`config.mk`:
```
export PLATFORM = asap7
export DESIGN_NAME = axi_lite_master_ctrl_flat
export DESIGN_NICKNAME = d
export VERILOG_FILES = /design/src/rtl/axi_lite_master_ctrl_if.sv /design/src/rtl/axi_lite_master_ctrl.sv /design/src/flat_wrapper.sv
export SDC_FILE = /design/constraint.sdc
export NUM_CORES = 1
export LEC_CHECK = 0
export BUFFER_PORTS_ARGS = -buffer_cell BUFx4_ASAP7_75t_R
export CORE_UTILIZATION = 49
export CORNER = TC
export CTS_CLUSTER_DIAMETER = 40
export DETAILED_ROUTE_END_ITERATION = 8
export PLACE_DENSITY_LB_ADDON = 0.12
export SLEW_MARGIN = 20
export SYNTH_ARGS = -nofsm -noshare
export SYNTH_HDL_FRONTEND = slang
export SYNTH_SLANG_ARGS = --single-unit
```
`constraint.sdc`:
```
# times in ps, capacitances in fF
create_clock -name clk -period 330 [get_ports clk]
set_input_delay 66 -clock clk [delete_from_list [all_inputs] [get_ports clk]]
set_output_delay 66 -clock clk [all_outputs]
set_load 3 [all_outputs]
```
`src/rtl/axi_lite_master_ctrl_if.sv`:
```
// rtl/axi_lite_master_ctrl_if.sv - AXI-Lite channel bundle with master and slave views
interface axi_lite_ifc #(
  parameter int ADDR_W = 32,
  parameter int DATA_W = 32
) ();
  logic [ADDR_W-1:0]   awaddr;
  logic [2:0]          awprot;
  logic                awvalid;
  logic                awready;
  logic [DATA_W-1:0]   wdata;
  logic [DATA_W/8-1:0] wstrb;
  logic                wvalid;
  logic                wready;
  logic [1:0]          bresp;
  logic                bvalid;
  logic                bready;
  logic [ADDR_W-1:0]   araddr;
  logic [2:0]          arprot;
  logic                arvalid;
  logic                arready;
  logic [DATA_W-1:0]   rdata;
  logic [1:0]          rresp;
  logic                rvalid;
  logic                rready;

  modport master (
    output awaddr, awprot, awvalid, input awready,
    output wdata, wstrb, wvalid, input wready,
    input bresp, bvalid, output bready,
    output araddr, arprot, arvalid, input arready,
    input rdata, rresp, rvalid, output rready
  );

  modport slave (
    input awaddr, awprot, awvalid, output awready,
    input wdata, wstrb, wvalid, output wready,
    output bresp, bvalid, input bready,
    input araddr, arprot, arvalid, output arready,
    output rdata, rresp, rvalid, input rready
  );
endinterface

```
`src/rtl/axi_lite_master_ctrl.sv`:
```
// rtl/axi_lite_master_ctrl.sv - single-outstanding AXI-Lite master driven by a cmd/rsp handshake
module axi_lite_master_ctrl #(
  parameter int ADDR_W = 32,
  parameter int DATA_W = 32,
  parameter int CNT_W  = 16
) (
  input  logic                clk,
  input  logic                aresetn,
  input  logic                cmd_valid,
  output logic                cmd_ready,
  input  logic                cmd_write,
  input  logic [ADDR_W-1:0]   cmd_addr,
  input  logic [DATA_W-1:0]   cmd_wdata,
  input  logic [DATA_W/8-1:0] cmd_wstrb,
  output logic                rsp_valid,
  input  logic                rsp_ready,
  output logic                rsp_write,
  output logic [DATA_W-1:0]   rsp_rdata,
  output logic [1:0]          rsp_resp,
  output logic [CNT_W-1:0]    rsp_cycles,
  axi_lite_ifc.master         m_axi_lite
);

  typedef enum logic [2:0] {IDLE, WR_REQ, WR_RESP, RD_REQ, RD_RESP, RSP} state_t;

  state_t state, next_state;
  logic   run;

  logic [ADDR_W-1:0]   addr_q;
  logic [DATA_W-1:0]   wdata_q;
  logic [DATA_W/8-1:0] wstrb_q;
  logic awvalid_q, wvalid_q, arvalid_q, bready_q, rready_q;
  logic awvalid_d, wvalid_d, arvalid_d, bready_d, rready_d, rsp_valid_d;
  logic accept, aw_hs, w_hs, ar_hs, b_hs, r_hs, cnt_active;
  logic [CNT_W-1:0] cnt;

  // run holds cmd_ready low on the reset edge itself, not just after it
  assign cmd_ready  = run && (state == IDLE);
  assign accept     = cmd_valid && cmd_ready;
  assign aw_hs      = awvalid_q && m_axi_lite.awready;
  assign w_hs       = wvalid_q && m_axi_lite.wready;
  assign ar_hs      = arvalid_q && m_axi_lite.arready;
  assign b_hs       = bready_q && m_axi_lite.bvalid;
  assign r_hs       = rready_q && m_axi_lite.rvalid;
  assign cnt_active = state inside {WR_REQ, WR_RESP, RD_REQ, RD_RESP};

  assign m_axi_lite.awaddr  = addr_q;
  assign m_axi_lite.awprot  = 3'b000;
  assign m_axi_lite.awvalid = awvalid_q;
  assign m_axi_lite.wdata   = wdata_q;
  assign m_axi_lite.wstrb   = wstrb_q;
  assign m_axi_lite.wvalid  = wvalid_q;
  assign m_axi_lite.bready  = bready_q;
  assign m_axi_lite.araddr  = addr_q;
  assign m_axi_lite.arprot  = 3'b000;
  assign m_axi_lite.arvalid = arvalid_q;
  assign m_axi_lite.rready  = rready_q;
  assign rsp_cycles         = cnt;

  always_ff @(posedge clk) begin
    if (!aresetn) begin
      state     <= IDLE;
      run       <= 1'b0;
      awvalid_q <= 1'b0;
      wvalid_q  <= 1'b0;
      arvalid_q <= 1'b0;
      bready_q  <= 1'b0;
      rready_q  <= 1'b0;
      rsp_valid <= 1'b0;
    end else begin
      state     <= next_state;
      run       <= 1'b1;
      awvalid_q <= awvalid_d;
      wvalid_q  <= wvalid_d;
      arvalid_q <= arvalid_d;
      bready_q  <= bready_d;
      rready_q  <= rready_d;
      rsp_valid <= rsp_valid_d;
    end
  end

  // a write channel counts as done once its valid has dropped or is handshaking now
  always_comb begin
    next_state = state;
    unique case (state)
      IDLE:    if (accept) next_state = cmd_write ? WR_REQ : RD_REQ;
      WR_REQ:  if ((!awvalid_q || aw_hs) && (!wvalid_q || w_hs)) next_state = WR_RESP;
      WR_RESP: if (b_hs) next_state = RSP;
      RD_REQ:  if (ar_hs) next_state = RD_RESP;
      RD_RESP: if (r_hs) next_state = RSP;
      RSP:     if (rsp_ready) next_state = IDLE;
      default: next_state = IDLE;
    endcase
  end

  always_comb begin
    awvalid_d   = awvalid_q && !aw_hs;
    wvalid_d    = wvalid_q && !w_hs;
    arvalid_d   = arvalid_q && !ar_hs;
    if (accept) begin
      awvalid_d = cmd_write;
      wvalid_d  = cmd_write;
      arvalid_d = !cmd_write;
    end
    bready_d    = (next_state == WR_RESP);
    rready_d    = (next_state == RD_RESP);
    rsp_valid_d = (next_state == RSP);
  end

  always_ff @(posedge clk) begin
    if (!aresetn) begin
      addr_q    <= '0;
      wdata_q   <= '0;
      wstrb_q   <= '0;
      cnt       <= '0;
      rsp_write <= 1'b0;
      rsp_rdata <= '0;
      rsp_resp  <= 2'b00;
    end else begin
      if (accept) begin
        addr_q  <= cmd_addr;
        wdata_q <= cmd_wdata;
        wstrb_q <= cmd_wstrb;
        cnt     <= '0;
      end else if (cnt_active && (cnt != {CNT_W{1'b1}})) begin
        cnt <= cnt + 1'b1;
      end
      if (b_hs) begin
        rsp_write <= 1'b1;
        rsp_rdata <= '0;
        rsp_resp  <= m_axi_lite.bresp;
      end else if (r_hs) begin
        rsp_write <= 1'b0;
        rsp_rdata <= m_axi_lite.rdata;
        rsp_resp  <= m_axi_lite.rresp;
      end
    end
  end

endmodule

```
`src/flat_wrapper.sv`:
```
// flat-port wrapper written by rule: the top's interface ports become plain ports
module axi_lite_master_ctrl_flat 
#(
  parameter int ADDR_W = 32,
  parameter int DATA_W = 32,
  parameter int CNT_W  = 16
)
  (clk, aresetn, cmd_valid, cmd_ready, cmd_write, cmd_addr, cmd_wdata, cmd_wstrb, rsp_valid, rsp_ready, rsp_write, rsp_rdata, rsp_resp, rsp_cycles, m_axi_lite_awaddr, m_axi_lite_awprot, m_axi_lite_awvalid, m_axi_lite_awready, m_axi_lite_wdata, m_axi_lite_wstrb, m_axi_lite_wvalid, m_axi_lite_wready, m_axi_lite_bresp, m_axi_lite_bvalid, m_axi_lite_bready, m_axi_lite_araddr, m_axi_lite_arprot, m_axi_lite_arvalid, m_axi_lite_arready, m_axi_lite_rdata, m_axi_lite_rresp, m_axi_lite_rvalid, m_axi_lite_rready);
  axi_lite_ifc #(.ADDR_W(ADDR_W), .DATA_W(DATA_W)) m_axi_lite_i ();
  input  logic clk;
  input  logic aresetn;
  input  logic cmd_valid;
  output logic cmd_ready;
  input  logic cmd_write;
  input  logic [ADDR_W-1:0] cmd_addr;
  input  logic [DATA_W-1:0] cmd_wdata;
  input  logic [DATA_W/8-1:0] cmd_wstrb;
  output logic rsp_valid;
  input  logic rsp_ready;
  output logic rsp_write;
  output logic [DATA_W-1:0] rsp_rdata;
  output logic [1:0] rsp_resp;
  output logic [CNT_W-1:0] rsp_cycles;
  output wire logic [$bits(m_axi_lite_i.awaddr)-1:0] m_axi_lite_awaddr;
  output wire logic [$bits(m_axi_lite_i.awprot)-1:0] m_axi_lite_awprot;
  output wire logic [$bits(m_axi_lite_i.awvalid)-1:0] m_axi_lite_awvalid;
  input wire logic [$bits(m_axi_lite_i.awready)-1:0] m_axi_lite_awready;
  output wire logic [$bits(m_axi_lite_i.wdata)-1:0] m_axi_lite_wdata;
  output wire logic [$bits(m_axi_lite_i.wstrb)-1:0] m_axi_lite_wstrb;
  output wire logic [$bits(m_axi_lite_i.wvalid)-1:0] m_axi_lite_wvalid;
  input wire logic [$bits(m_axi_lite_i.wready)-1:0] m_axi_lite_wready;
  input wire logic [$bits(m_axi_lite_i.bresp)-1:0] m_axi_lite_bresp;
  input wire logic [$bits(m_axi_lite_i.bvalid)-1:0] m_axi_lite_bvalid;
  output wire logic [$bits(m_axi_lite_i.bready)-1:0] m_axi_lite_bready;
  output wire logic [$bits(m_axi_lite_i.araddr)-1:0] m_axi_lite_araddr;
  output wire logic [$bits(m_axi_lite_i.arprot)-1:0] m_axi_lite_arprot;
  output wire logic [$bits(m_axi_lite_i.arvalid)-1:0] m_axi_lite_arvalid;
  input wire logic [$bits(m_axi_lite_i.arready)-1:0] m_axi_lite_arready;
  input wire logic [$bits(m_axi_lite_i.rdata)-1:0] m_axi_lite_rdata;
  input wire logic [$bits(m_axi_lite_i.rresp)-1:0] m_axi_lite_rresp;
  input wire logic [$bits(m_axi_lite_i.rvalid)-1:0] m_axi_lite_rvalid;
  output wire logic [$bits(m_axi_lite_i.rready)-1:0] m_axi_lite_rready;
  assign m_axi_lite_awaddr = m_axi_lite_i.awaddr;
  assign m_axi_lite_awprot = m_axi_lite_i.awprot;
  assign m_axi_lite_awvalid = m_axi_lite_i.awvalid;
  assign m_axi_lite_i.awready = m_axi_lite_awready;
  assign m_axi_lite_wdata = m_axi_lite_i.wdata;
  assign m_axi_lite_wstrb = m_axi_lite_i.wstrb;
  assign m_axi_lite_wvalid = m_axi_lite_i.wvalid;
  assign m_axi_lite_i.wready = m_axi_lite_wready;
  assign m_axi_lite_i.bresp = m_axi_lite_bresp;
  assign m_axi_lite_i.bvalid = m_axi_lite_bvalid;
  assign m_axi_lite_bready = m_axi_lite_i.bready;
  assign m_axi_lite_araddr = m_axi_lite_i.araddr;
  assign m_axi_lite_arprot = m_axi_lite_i.arprot;
  assign m_axi_lite_arvalid = m_axi_lite_i.arvalid;
  assign m_axi_lite_i.arready = m_axi_lite_arready;
  assign m_axi_lite_i.rdata = m_axi_lite_rdata;
  assign m_axi_lite_i.rresp = m_axi_lite_rresp;
  assign m_axi_lite_i.rvalid = m_axi_lite_rvalid;
  assign m_axi_lite_rready = m_axi_lite_i.rready;
  axi_lite_master_ctrl #(.ADDR_W(ADDR_W), .DATA_W(DATA_W), .CNT_W(CNT_W)) u_core (.clk(clk), .aresetn(aresetn), .cmd_valid(cmd_valid), .cmd_ready(cmd_ready), .cmd_write(cmd_write), .cmd_addr(cmd_addr), .cmd_wdata(cmd_wdata), .cmd_wstrb(cmd_wstrb), .rsp_valid(rsp_valid), .rsp_ready(rsp_ready), .rsp_write(rsp_write), .rsp_rdata(rsp_rdata), .rsp_resp(rsp_resp), .rsp_cycles(rsp_cycles), .m_axi_lite(m_axi_lite_i));
endmodule
```
==> results of run 1 <==
layer usage:
metal  vias to the layer above  wire, um  track usage (%)
M6                           0         0                0
M3                         447       853            19.27
M5                           0       180            6.513
M4                         178       224            5.500
M2                        3337       730            22.80
M7                           -         0                0
M1                        2525         -                -
power by group:
group / internal [mW] / switching [mW] / total [mW] / leakage, nW
Sequential: 0.503 / 0.00931 / 0.512 / 28.6
Clock: 0.351 / 0.186 / 0.538 / 8.61
Combinational: 0.126 / 0.106 / 0.232 / 90.1
Total: 0.980 / 0.301 / 1.28 / 127
synth_stat cells (all sizes together) (7+ instances only):
master,instances,share of area [%]
INV,132,7.1
OR4,11,1.4
XNOR2,7,1.4
OA211,105,15
OR3,10,1.1
OR2,73,7.9
BUF,77,6.9
AND3,10,1.1
OAI21,8,1.1
NAND2,7,0.83
AO21,33,3.6
AND2,17,2.0
DFFHQN,129,46
layout make-up:
class | count | area, um^2
multi-input combinational | 309 | 32.18
tie | 6 | 0.2624
sequential | 129 | 37.62
timing repair buffer | 280 | 28.56
clock buffer | 28 | 5.599
fill | 896 | 49.38
clock inverter | 4 | 0.2916
tap | 94 | 2.741
inverter | 132 | 5.774
logic make-up after synthesis:
kind of cell | after synthesis
buf+inv | 209
compound gates | 161
simple gates | 141
flops | 129
xor+xnor | 7
other cells | 1
registers in the layout, indices dropped and copies added (netlist names):
| register | cells |
|---|---|
| u_core.m_axi_lite.wdata | 32 |
| u_core.m_axi_lite.wvalid | 1 |
| u_core.m_axi_lite.rready | 1 |
| u_core.m_axi_lite.bready | 1 |
| u_core.m_axi_lite.arvalid | 1 |
| u_core.rsp_resp | 2 |
| u_core.m_axi_lite.wstrb | 4 |
| u_core.run | 1 |
| u_core.rsp_cycles | 16 |
| u_core.m_axi_lite.awvalid | 1 |
| u_core.rsp_write | 1 |
| u_core.state | 3 |
| u_core.rsp_rdata | 32 |
| u_core.m_axi_lite.araddr | 32 |
| u_core.rsp_valid | 1 |
worst max-delay path: cells and delay by family (launching register included):
| kind | cells | cell delay, ps |
|---|---|---|
| AND/OR/NAND/NOR | 1 | 32 |
| buffers and inverters | 2 | 58 |
| flip-flops | 1 | 54 |
path summary, 6_finish.rpt:
check                                                                 to  slack, ps  cells past startpoint
worst max-delay path                                           cmd_ready         37                      3
worst min-delay path                                  u_core.run$_DFF_P_         12                      1
worst max register to register  u_core.m_axi_lite.araddr[2]$_SDFFE_PN0P_         41                      5
worst min register to register        u_core.rsp_cycles[15]$_SDFFE_PP0P_         58                      1
through the flow:
| stage | util, % | total power [mW] | instance area [um^2] |
|---|---|---|---|
| after floorplan | - | 0.6646 | 81.44 |
| after global placement | 65.97 | 0.7553 | 107.1 |
| after detailed placement | 65.97 | 0.7582 | 107.1 |
| after CTS | 69.59 | 1.287 | 113.0 |
| after global routing | 69.59 | 1.312 | 113.0 |
| final | 69.59 | 1.281 | 113.0 |
==> out/summary.txt, run 1 <==
Primary FF master, synth = DFFHQNx1
Antenna diodes = 0
Worst-Margin Slew = 112.6 ps
CTS resizes = 0
Yosys warns = 1
Core box area = 162.4 um^2
Total Routed Length = 1.989 mm
Die area = 221.3 um^2
Commonest non-fill, non-tap cell in the layout = BUFx4
Max-slew violation count = 0
Site row count = 47
Cell count after synthesis = 648
Sequential fraction of the synthesis area = 46.31%
Synthesized area per cell = 0.1253 um^2
Compound-Gate Fraction of Synth Area = 22.26%
Slew headroom = 64.81%
CTS H-tree depth = 4
CP required = 264 ps
Detail Placement HPWL = 1.524 mm
Flops & latches, synth = 129
Drt pass-1 iters = 4
Area growth, synth to finish = 39.15%
Fmax = 3417 MHz
Clk sinks = 129
Nets@finish = 989
P per Cell Area = 11340 nW/um^2
Worst-Skew Late Latency = 82 ps
Commonest non-fill, non-tap cells in the layout = BUFx4 (272), INVx1 (132), DFFHQNx1 (129), OA211x2 (105), OR2x2 (71)
CP Launch Type = flip-flop
Final Cycle Share = 88.68%
Cell Count, Final, Fillers Out = 982
Clock Skew = 4.554 ps
Worst path max stage delay = 54 ps
Die Span Y = 14.88 um
Min Hold Slack = 11.67 ps
Static Leak = 127.4 nW
Cts hold-fix bufs = 0
Clock transition at the registers of the reported paths = 14 ps
CTS Root Cell = BUFx4
Status = finished clean
Adder-Cell Fraction of Synth Area = 0%
DR vias = 6487
Starting Density = 50.01%
Synth unique cells = 32
First-pass GRT wire length = 3.135 mm
Fraction of layout cells with a size suffix above 1 = 59.01%
Fin. Hold Viols = 0
Setup WS post-layout = 37.36 ps
Critical path launch point = u_core.state[2]$_SDFF_PN0_
Post-CTS setup buffer count = 0
GPL Wtd Cong = 0.5551
Max-Cap Viols = 0
Vias per cell = 6.606
Maximum root-to-sink buffer count = 2
Worst VDD drop = 0.004115 V
WS Path Type = reg -> out
Critical Path Fanout Max = 10
Main combinational cell family by area after synthesis = compound AO/OA/AOI/OAI gates
Mean routed wirelength per cell = 2.025 um
RSZ-0062 raised after global routing = no
Tmin final = 292.6 ps
Worst Path Arrival = 227 ps
Worst hold path class = in -> reg
Grt ovf = 0
Top Ports = 278
Post-DRT Antenna Nets = 0
Buffers on Ports = 271
Post-place setup slack = 42.35 ps
Iter 0 DRT Violations = 160
Synth async-reset ratio = 0%
CP endpoint kind = output port
Setup TNS Final = 0 ps
CTS tree = done
CTS Buf Count = 17
Final setup vio count = 0
Number of global-route vias before repair = 6322
Post-synthesis simple-gate area fraction = 15.94%
Hold_sp = aresetn
Pin count of the biggest net entering global routing = 53
Reg-to-reg startpoint = u_core.state[0]$_SDFF_PN0_
Critical path, cell by cell = BUFx3, AND4x1, BUFx4
Placed cell count = 950
Gr usage total = 10.91%
XOR/XNOR share of the synthesized area = 1.418%
DR DRC count = 0
DIE WIDTH = 14.88 um
Mapped Area = 81.23 um^2
Critical path's slowest cell = DFFHQNx1
(Power assumes the default switching activity.)
==> run 2: changes to the inputs <==
--- a/config.mk
+++ b/config.mk
@@ -10,7 +10,7 @@
 export CORNER = TC
 export CTS_CLUSTER_DIAMETER = 40
 export DETAILED_ROUTE_END_ITERATION = 8
-export PLACE_DENSITY_LB_ADDON = 0.12
+export PLACE_DENSITY = 0.79
 export SLEW_MARGIN = 20
 export SYNTH_ARGS = -nofsm -noshare
 export SYNTH_HDL_FRONTEND = slang
==> run 2 against run 1 <==
  * Sequential cell count is the same
  * Utilization shrank 0.49 points
  * Clock skew grew 1.1 ps
  * Combinational power is essentially flat
  * Critical endpoint unchanged
==> out/summary.txt, run 2 (synthesis results as in run 1) <==
Status = finished clean
Iter 0 DRT Violations = 192
Placed cell count = 949
Reg-to-reg startpoint = u_core.rsp_cycles[1]$_SDFFE_PP0P_
Drt pass-1 iters = 4
CP endpoint kind = output port
CTS Buf Count = 17
First-pass GRT wire length = 3.044 mm
Antenna diodes = 0
Cell Count, Final, Fillers Out = 981
Post-DRT Antenna Nets = 0
Top Ports = 278
Max-Cap Viols = 0
Final Cycle Share = 89.10%
Worst path max stage delay = 54 ps
Critical path, cell by cell = BUFx3, AND4x1, BUFx4
Gr usage total = 10.55%
DIE WIDTH = 14.88 um
Post-CTS setup buffer count = 0
Design area = 112.2 um^2
CP required = 264 ps
DR vias = 6425
Starting Density = 50.01%
Worst R2R Path Depth = 5
Fmax = 3401 MHz
CTS Root Cell = BUFx4
Largest delay share family, worst path = buffers and inverters
Site row count = 47
Number of global-route vias before repair = 6153
Wl on M2 = 709 um
Vias per cell = 6.549
Worst-Margin Slew = 154.7 ps
Worst hold path class = in -> reg
Critical path launch point = u_core.state[2]$_SDFF_PN0_
CTS resizes = 0
Fin. Hold Viols = 0
Tmin final = 294.0 ps
GPL Wtd Cong = 0.5739
Buffers on Ports = 271
Commonest non-fill, non-tap cell in the layout = BUFx4
Final setup vio count = 0
Core box area = 162.4 um^2
Clk sinks = 129
Worst VDD drop = 0.004275 V
Cts hold-fix bufs = 0
Pin count of the biggest net entering global routing = 74
RSZ-0062 raised after global routing = no
Crit path buf inv count = 2
Nets@finish = 988
Grt ovf = 0
Slew headroom = 51.67%
Worst setup endpoint = cmd_ready
Mean routed wirelength per cell = 1.969 um
Critical Path Fanout Max = 10
Critical path's slowest cell = DFFHQNx1
Power, Total = 1.223 mW
WL M3 = 807 um
Commonest non-fill, non-tap cells in the layout = BUFx4 (272), INVx1 (132), DFFHQNx1 (129), OA211x2 (105), OR2x2 (71)
Die area = 221.3 um^2
Clock Skew = 5.668 ps
Clock transition at the registers of the reported paths = 14 ps
Static Leak = 126.0 nW
Max-slew violation count = 0
CTS H-tree depth = 4
Worst-Skew Late Latency = 83 ps
Fraction of layout cells with a size suffix above 1 = 58.96%
Min Hold Slack = 10.81 ps
Die Span Y = 14.88 um
WS Path Type = reg -> out
P per Cell Area = 10890 nW/um^2
Area growth, synth to finish = 38.16%
DR DRC count = 0
Total Routed Length = 1.932 mm
R2r endpoint = u_core.rsp_cycles[14]$_SDFFE_PP0P_
Setup TNS Final = 0 ps
R2r setup slk = 45 ps
CP Launch Type = flip-flop
Detail Placement HPWL = 1.478 mm
Fill cell total of the finished layout = 865
Maximum root-to-sink buffer count = 2
Worst Path Arrival = 228 ps
Post-placement cell area = 107.0 um^2
CTS tree = done
Critical path depth = 3
WL M4 = 265 um
-- run 2: layout make-up --
type	count	area (um^2)	share of cell area, %
tap	94	2.741	2.443
tie	6	0.2624	0.2339
multi-input combinational	309	32.18	28.67
clock buffer	26	4.680	4.170
timing repair buffer	279	28.47	25.37
inverter	132	5.774	5.145
clock inverter	6	0.4957	0.4417
sequential	129	37.62	33.52
-- run 2: worst min path at each step --
stage                                                   from                            endpoint  slack [ps]  cells after the start
after global routing                                 aresetn                  u_core.run$_DFF_P_           8                      1
after detailed placement  u_core.rsp_cycles[15]$_SDFFE_PP0P_  u_core.rsp_cycles[15]$_SDFFE_PP0P_          57                      1
after CTS                                            aresetn                  u_core.run$_DFF_P_          11                      1
after floorplan           u_core.rsp_cycles[15]$_SDFFE_PP0P_  u_core.rsp_cycles[15]$_SDFFE_PP0P_          55                      1
final                                                aresetn                  u_core.run$_DFF_P_          11                      1
after global placement    u_core.rsp_cycles[15]$_SDFFE_PP0P_  u_core.rsp_cycles[15]$_SDFFE_PP0P_          57                      1
-- run 2: per-stage QoR --
step	utilization [%]	setup WS (ps)
6_report	69.10	35.96
3_3_place_gp	65.91	46.57
5_1_grt	69.10	26.93
2_1_floorplan	-	53.44
3_5_place_dp	65.91	42.15
4_1_cts	69.10	33.76
-- run 2: worst reg2reg max path, delay by kind of cell (launching register included) --
kind               cells  stage delay [ps]
and+or+nand+nor        4              188
DFF                    1               67
AOI/OAI and AO/OA      1               16
-- run 2: where the power goes --
| part | internal (mW) | switching (mW) | leakage (nW) |
|---|---|---|---|
| Clock | 0.294 | 0.186 | 7.40 |
| Sequential | 0.502 | 0.00921 | 28.6 |
| Combinational | 0.126 | 0.105 | 90.0 |
| Total | 0.923 | 0.300 | 126 |
-- run 2: layer usage --
layer | global-route usage (%) | up-vias | share of wire (%)
M7 | 0 | - | 0
M6 | 0 | 0 | 0
M5 | 5.999 | 0 | 7.8
M4 | 6.346 | 154 | 14
M3 | 17.60 | 517 | 42
M2 | 22.59 | 3230 | 37
M1 | - | 2524 | -
==> run 3: changes to the inputs <==
--- a/config.mk
+++ b/config.mk
@@ -6,11 +6,13 @@
 export NUM_CORES = 1
 export LEC_CHECK = 0
 export BUFFER_PORTS_ARGS = -buffer_cell BUFx4_ASAP7_75t_R
+export CORE_MARGIN = 1
 export CORE_UTILIZATION = 49
 export CORNER = TC
 export CTS_CLUSTER_DIAMETER = 40
 export DETAILED_ROUTE_END_ITERATION = 8
 export PLACE_DENSITY = 0.79
+export RECOVER_POWER = 100
 export SLEW_MARGIN = 20
 export SYNTH_ARGS = -nofsm -noshare
 export SYNTH_HDL_FRONTEND = slang
==> run 3 against run 2 <==
  * Total power hardly changed
  * Sequential power is essentially flat
  * Via count increased by 0.42%
  * Largest cell class unchanged
  * Largest power group unchanged
==> out/summary.txt, run 3 (synthesis results as in run 1) <==
Status = finished clean
Total Routed Length = 1.937 mm
CTS Buf Count = 17
Critical path's slowest cell = DFFHQNx1
Grt ovf = 0
Worst path max stage delay = 54 ps
Power, Total = 1.222 mW
CTS H-tree depth = 4
Post-DRT Antenna Nets = 0
Worst-Skew Late Latency = 83 ps
Commonest non-fill, non-tap cell in the layout = BUFx4
CTS resizes = 0
Max-Cap Viols = 0
DIE WIDTH = 14.88 um
Placed cell count = 949
Final Cycle Share = 91.19%
CTS tree = done
Fraction of layout cells with a size suffix above 1 = 58.85%
Commonest non-fill, non-tap cells in the layout = BUFx4 (271), INVx1 (132), DFFHQNx1 (129), OA211x2 (105), OR2x2 (71)
Switching Share = 24.49%
Pin count of the biggest net entering global routing = 74
Gr usage total = 10.55%
Die area = 221.3 um^2
Fmax = 3323 MHz
Power share of the clock group = 39.2%
Site row count = 47
Area growth, synth to finish = 38.02%
Clk sinks = 129
Drt pass-1 iters = 4
Tmin final = 300.9 ps
CTS Root Cell = BUFx4
Nets@finish = 988
Starting Density = 50.01%
Setup WS post-layout = 29.08 ps
Largest delay share family, worst path = buffers and inverters
Crit path buf inv count = 2
Worst VDD drop = 0.004267 V
Reg power frac = 41.9%
CP required = 264 ps
Fin. Hold Viols = 0
CP Launch Type = flip-flop
Cell Count, Final, Fillers Out = 981
Iter 0 DRT Violations = 181
Setup TNS Final = 0 ps
First-pass GRT wire length = 3.044 mm
P_sw = 0.2992 mW
Worst Path Arrival = 235 ps
Critical Path Fanout Max = 10
WS Path Type = reg -> out
Core box area = 162.4 um^2
Combinational power share = 18.9%
Detail Placement HPWL = 1.478 mm
P per Cell Area = 10900 nW/um^2
Vias per cell = 6.577
Die Span Y = 14.88 um
Maximum root-to-sink buffer count = 2
Worst-Margin Slew = 145.7 ps
Internal Pwr Total = 0.9222 mW
Slew headroom = 54.46%
Post-place setup slack = 42.15 ps
DR DRC count = 0
Util after Layout = 69.03%
Number of global-route vias before repair = 6153
Post-CTS setup buffer count = 0
Final setup vio count = 0
Mean routed wirelength per cell = 1.975 um
Min Hold Slack = 19.94 ps
Static Leak = 125.8 nW
Clock transition at the registers of the reported paths = 14 ps
RSZ-0062 raised after global routing = no
Top Ports = 278
Antenna diodes = 0
Design area = 112.1 um^2
Buffers on Ports = 271
Worst hold path class = in -> reg
Clock Skew = 5.458 ps
Critical path, cell by cell = BUFx2, AND4x1, BUFx4
CP endpoint kind = output port
GPL Wtd Cong = 0.5739
Post-placement cell area = 107.0 um^2
Cts hold-fix bufs = 0
DR vias = 6452
Max-slew violation count = 0
==> run 3: per-layer routing <==
layer,track usage (%),routed length (um),part of all wire [%]
M4,6.346,263,14
M2,22.59,718,37
M3,17.60,800,41
M7,0,0,0
M5,5.999,153,7.9
M6,0,0,0
==> run 3: cell type report <==
| class | instances | area (um^2) |
|---|---|---|
| sequential | 129 | 37.62 |
| fill | 867 | 50.30 |
| inverter | 132 | 5.774 |
| multi-input combinational | 309 | 32.12 |
| clock buffer | 26 | 4.680 |
| tap | 94 | 2.741 |
| timing repair buffer | 279 | 28.42 |
| tie | 6 | 0.2624 |
| clock inverter | 6 | 0.4957 |
==> run 3: path summary, 6_finish.rpt <==
kind | from | endpoint | slack (ps) | depth (start not counted)
min reg2reg | u_core.rsp_cycles[15]$_SDFFE_PP0P_ | u_core.rsp_cycles[15]$_SDFFE_PP0P_ | 57 | 1
max reg2reg | u_core.state[0]$_SDFF_PN0_ | u_core.m_axi_lite.wdata[6]$_SDFFE_PN0P_ | 34 | 5
max | u_core.state[2]$_SDFF_PN0_ | cmd_ready | 29 | 3
min | cmd_write | u_core.m_axi_lite.arvalid$_SDFF_PN0_ | 20 | 3
==> run 3: worst reg2reg max path: stages, from the launching register on <==
cell	delay, ps
DFFHQNx1	72
NAND2x1	29
OR4x1	56
BUFx2	54
OR2x2	43
OA211x2	35
==> run 3: power groups by stage <==
stage | sequential [mW] | combinational [mW] | clock, mW
global placement | 0.525 | 0.230 | 0
finish | 0.511 | 0.231 | 0.479
detailed placement | 0.526 | 0.232 | 0
CTS | 0.512 | 0.233 | 0.484
floorplan | 0.525 | 0.140 | 0
global route | 0.512 | 0.240 | 0.501
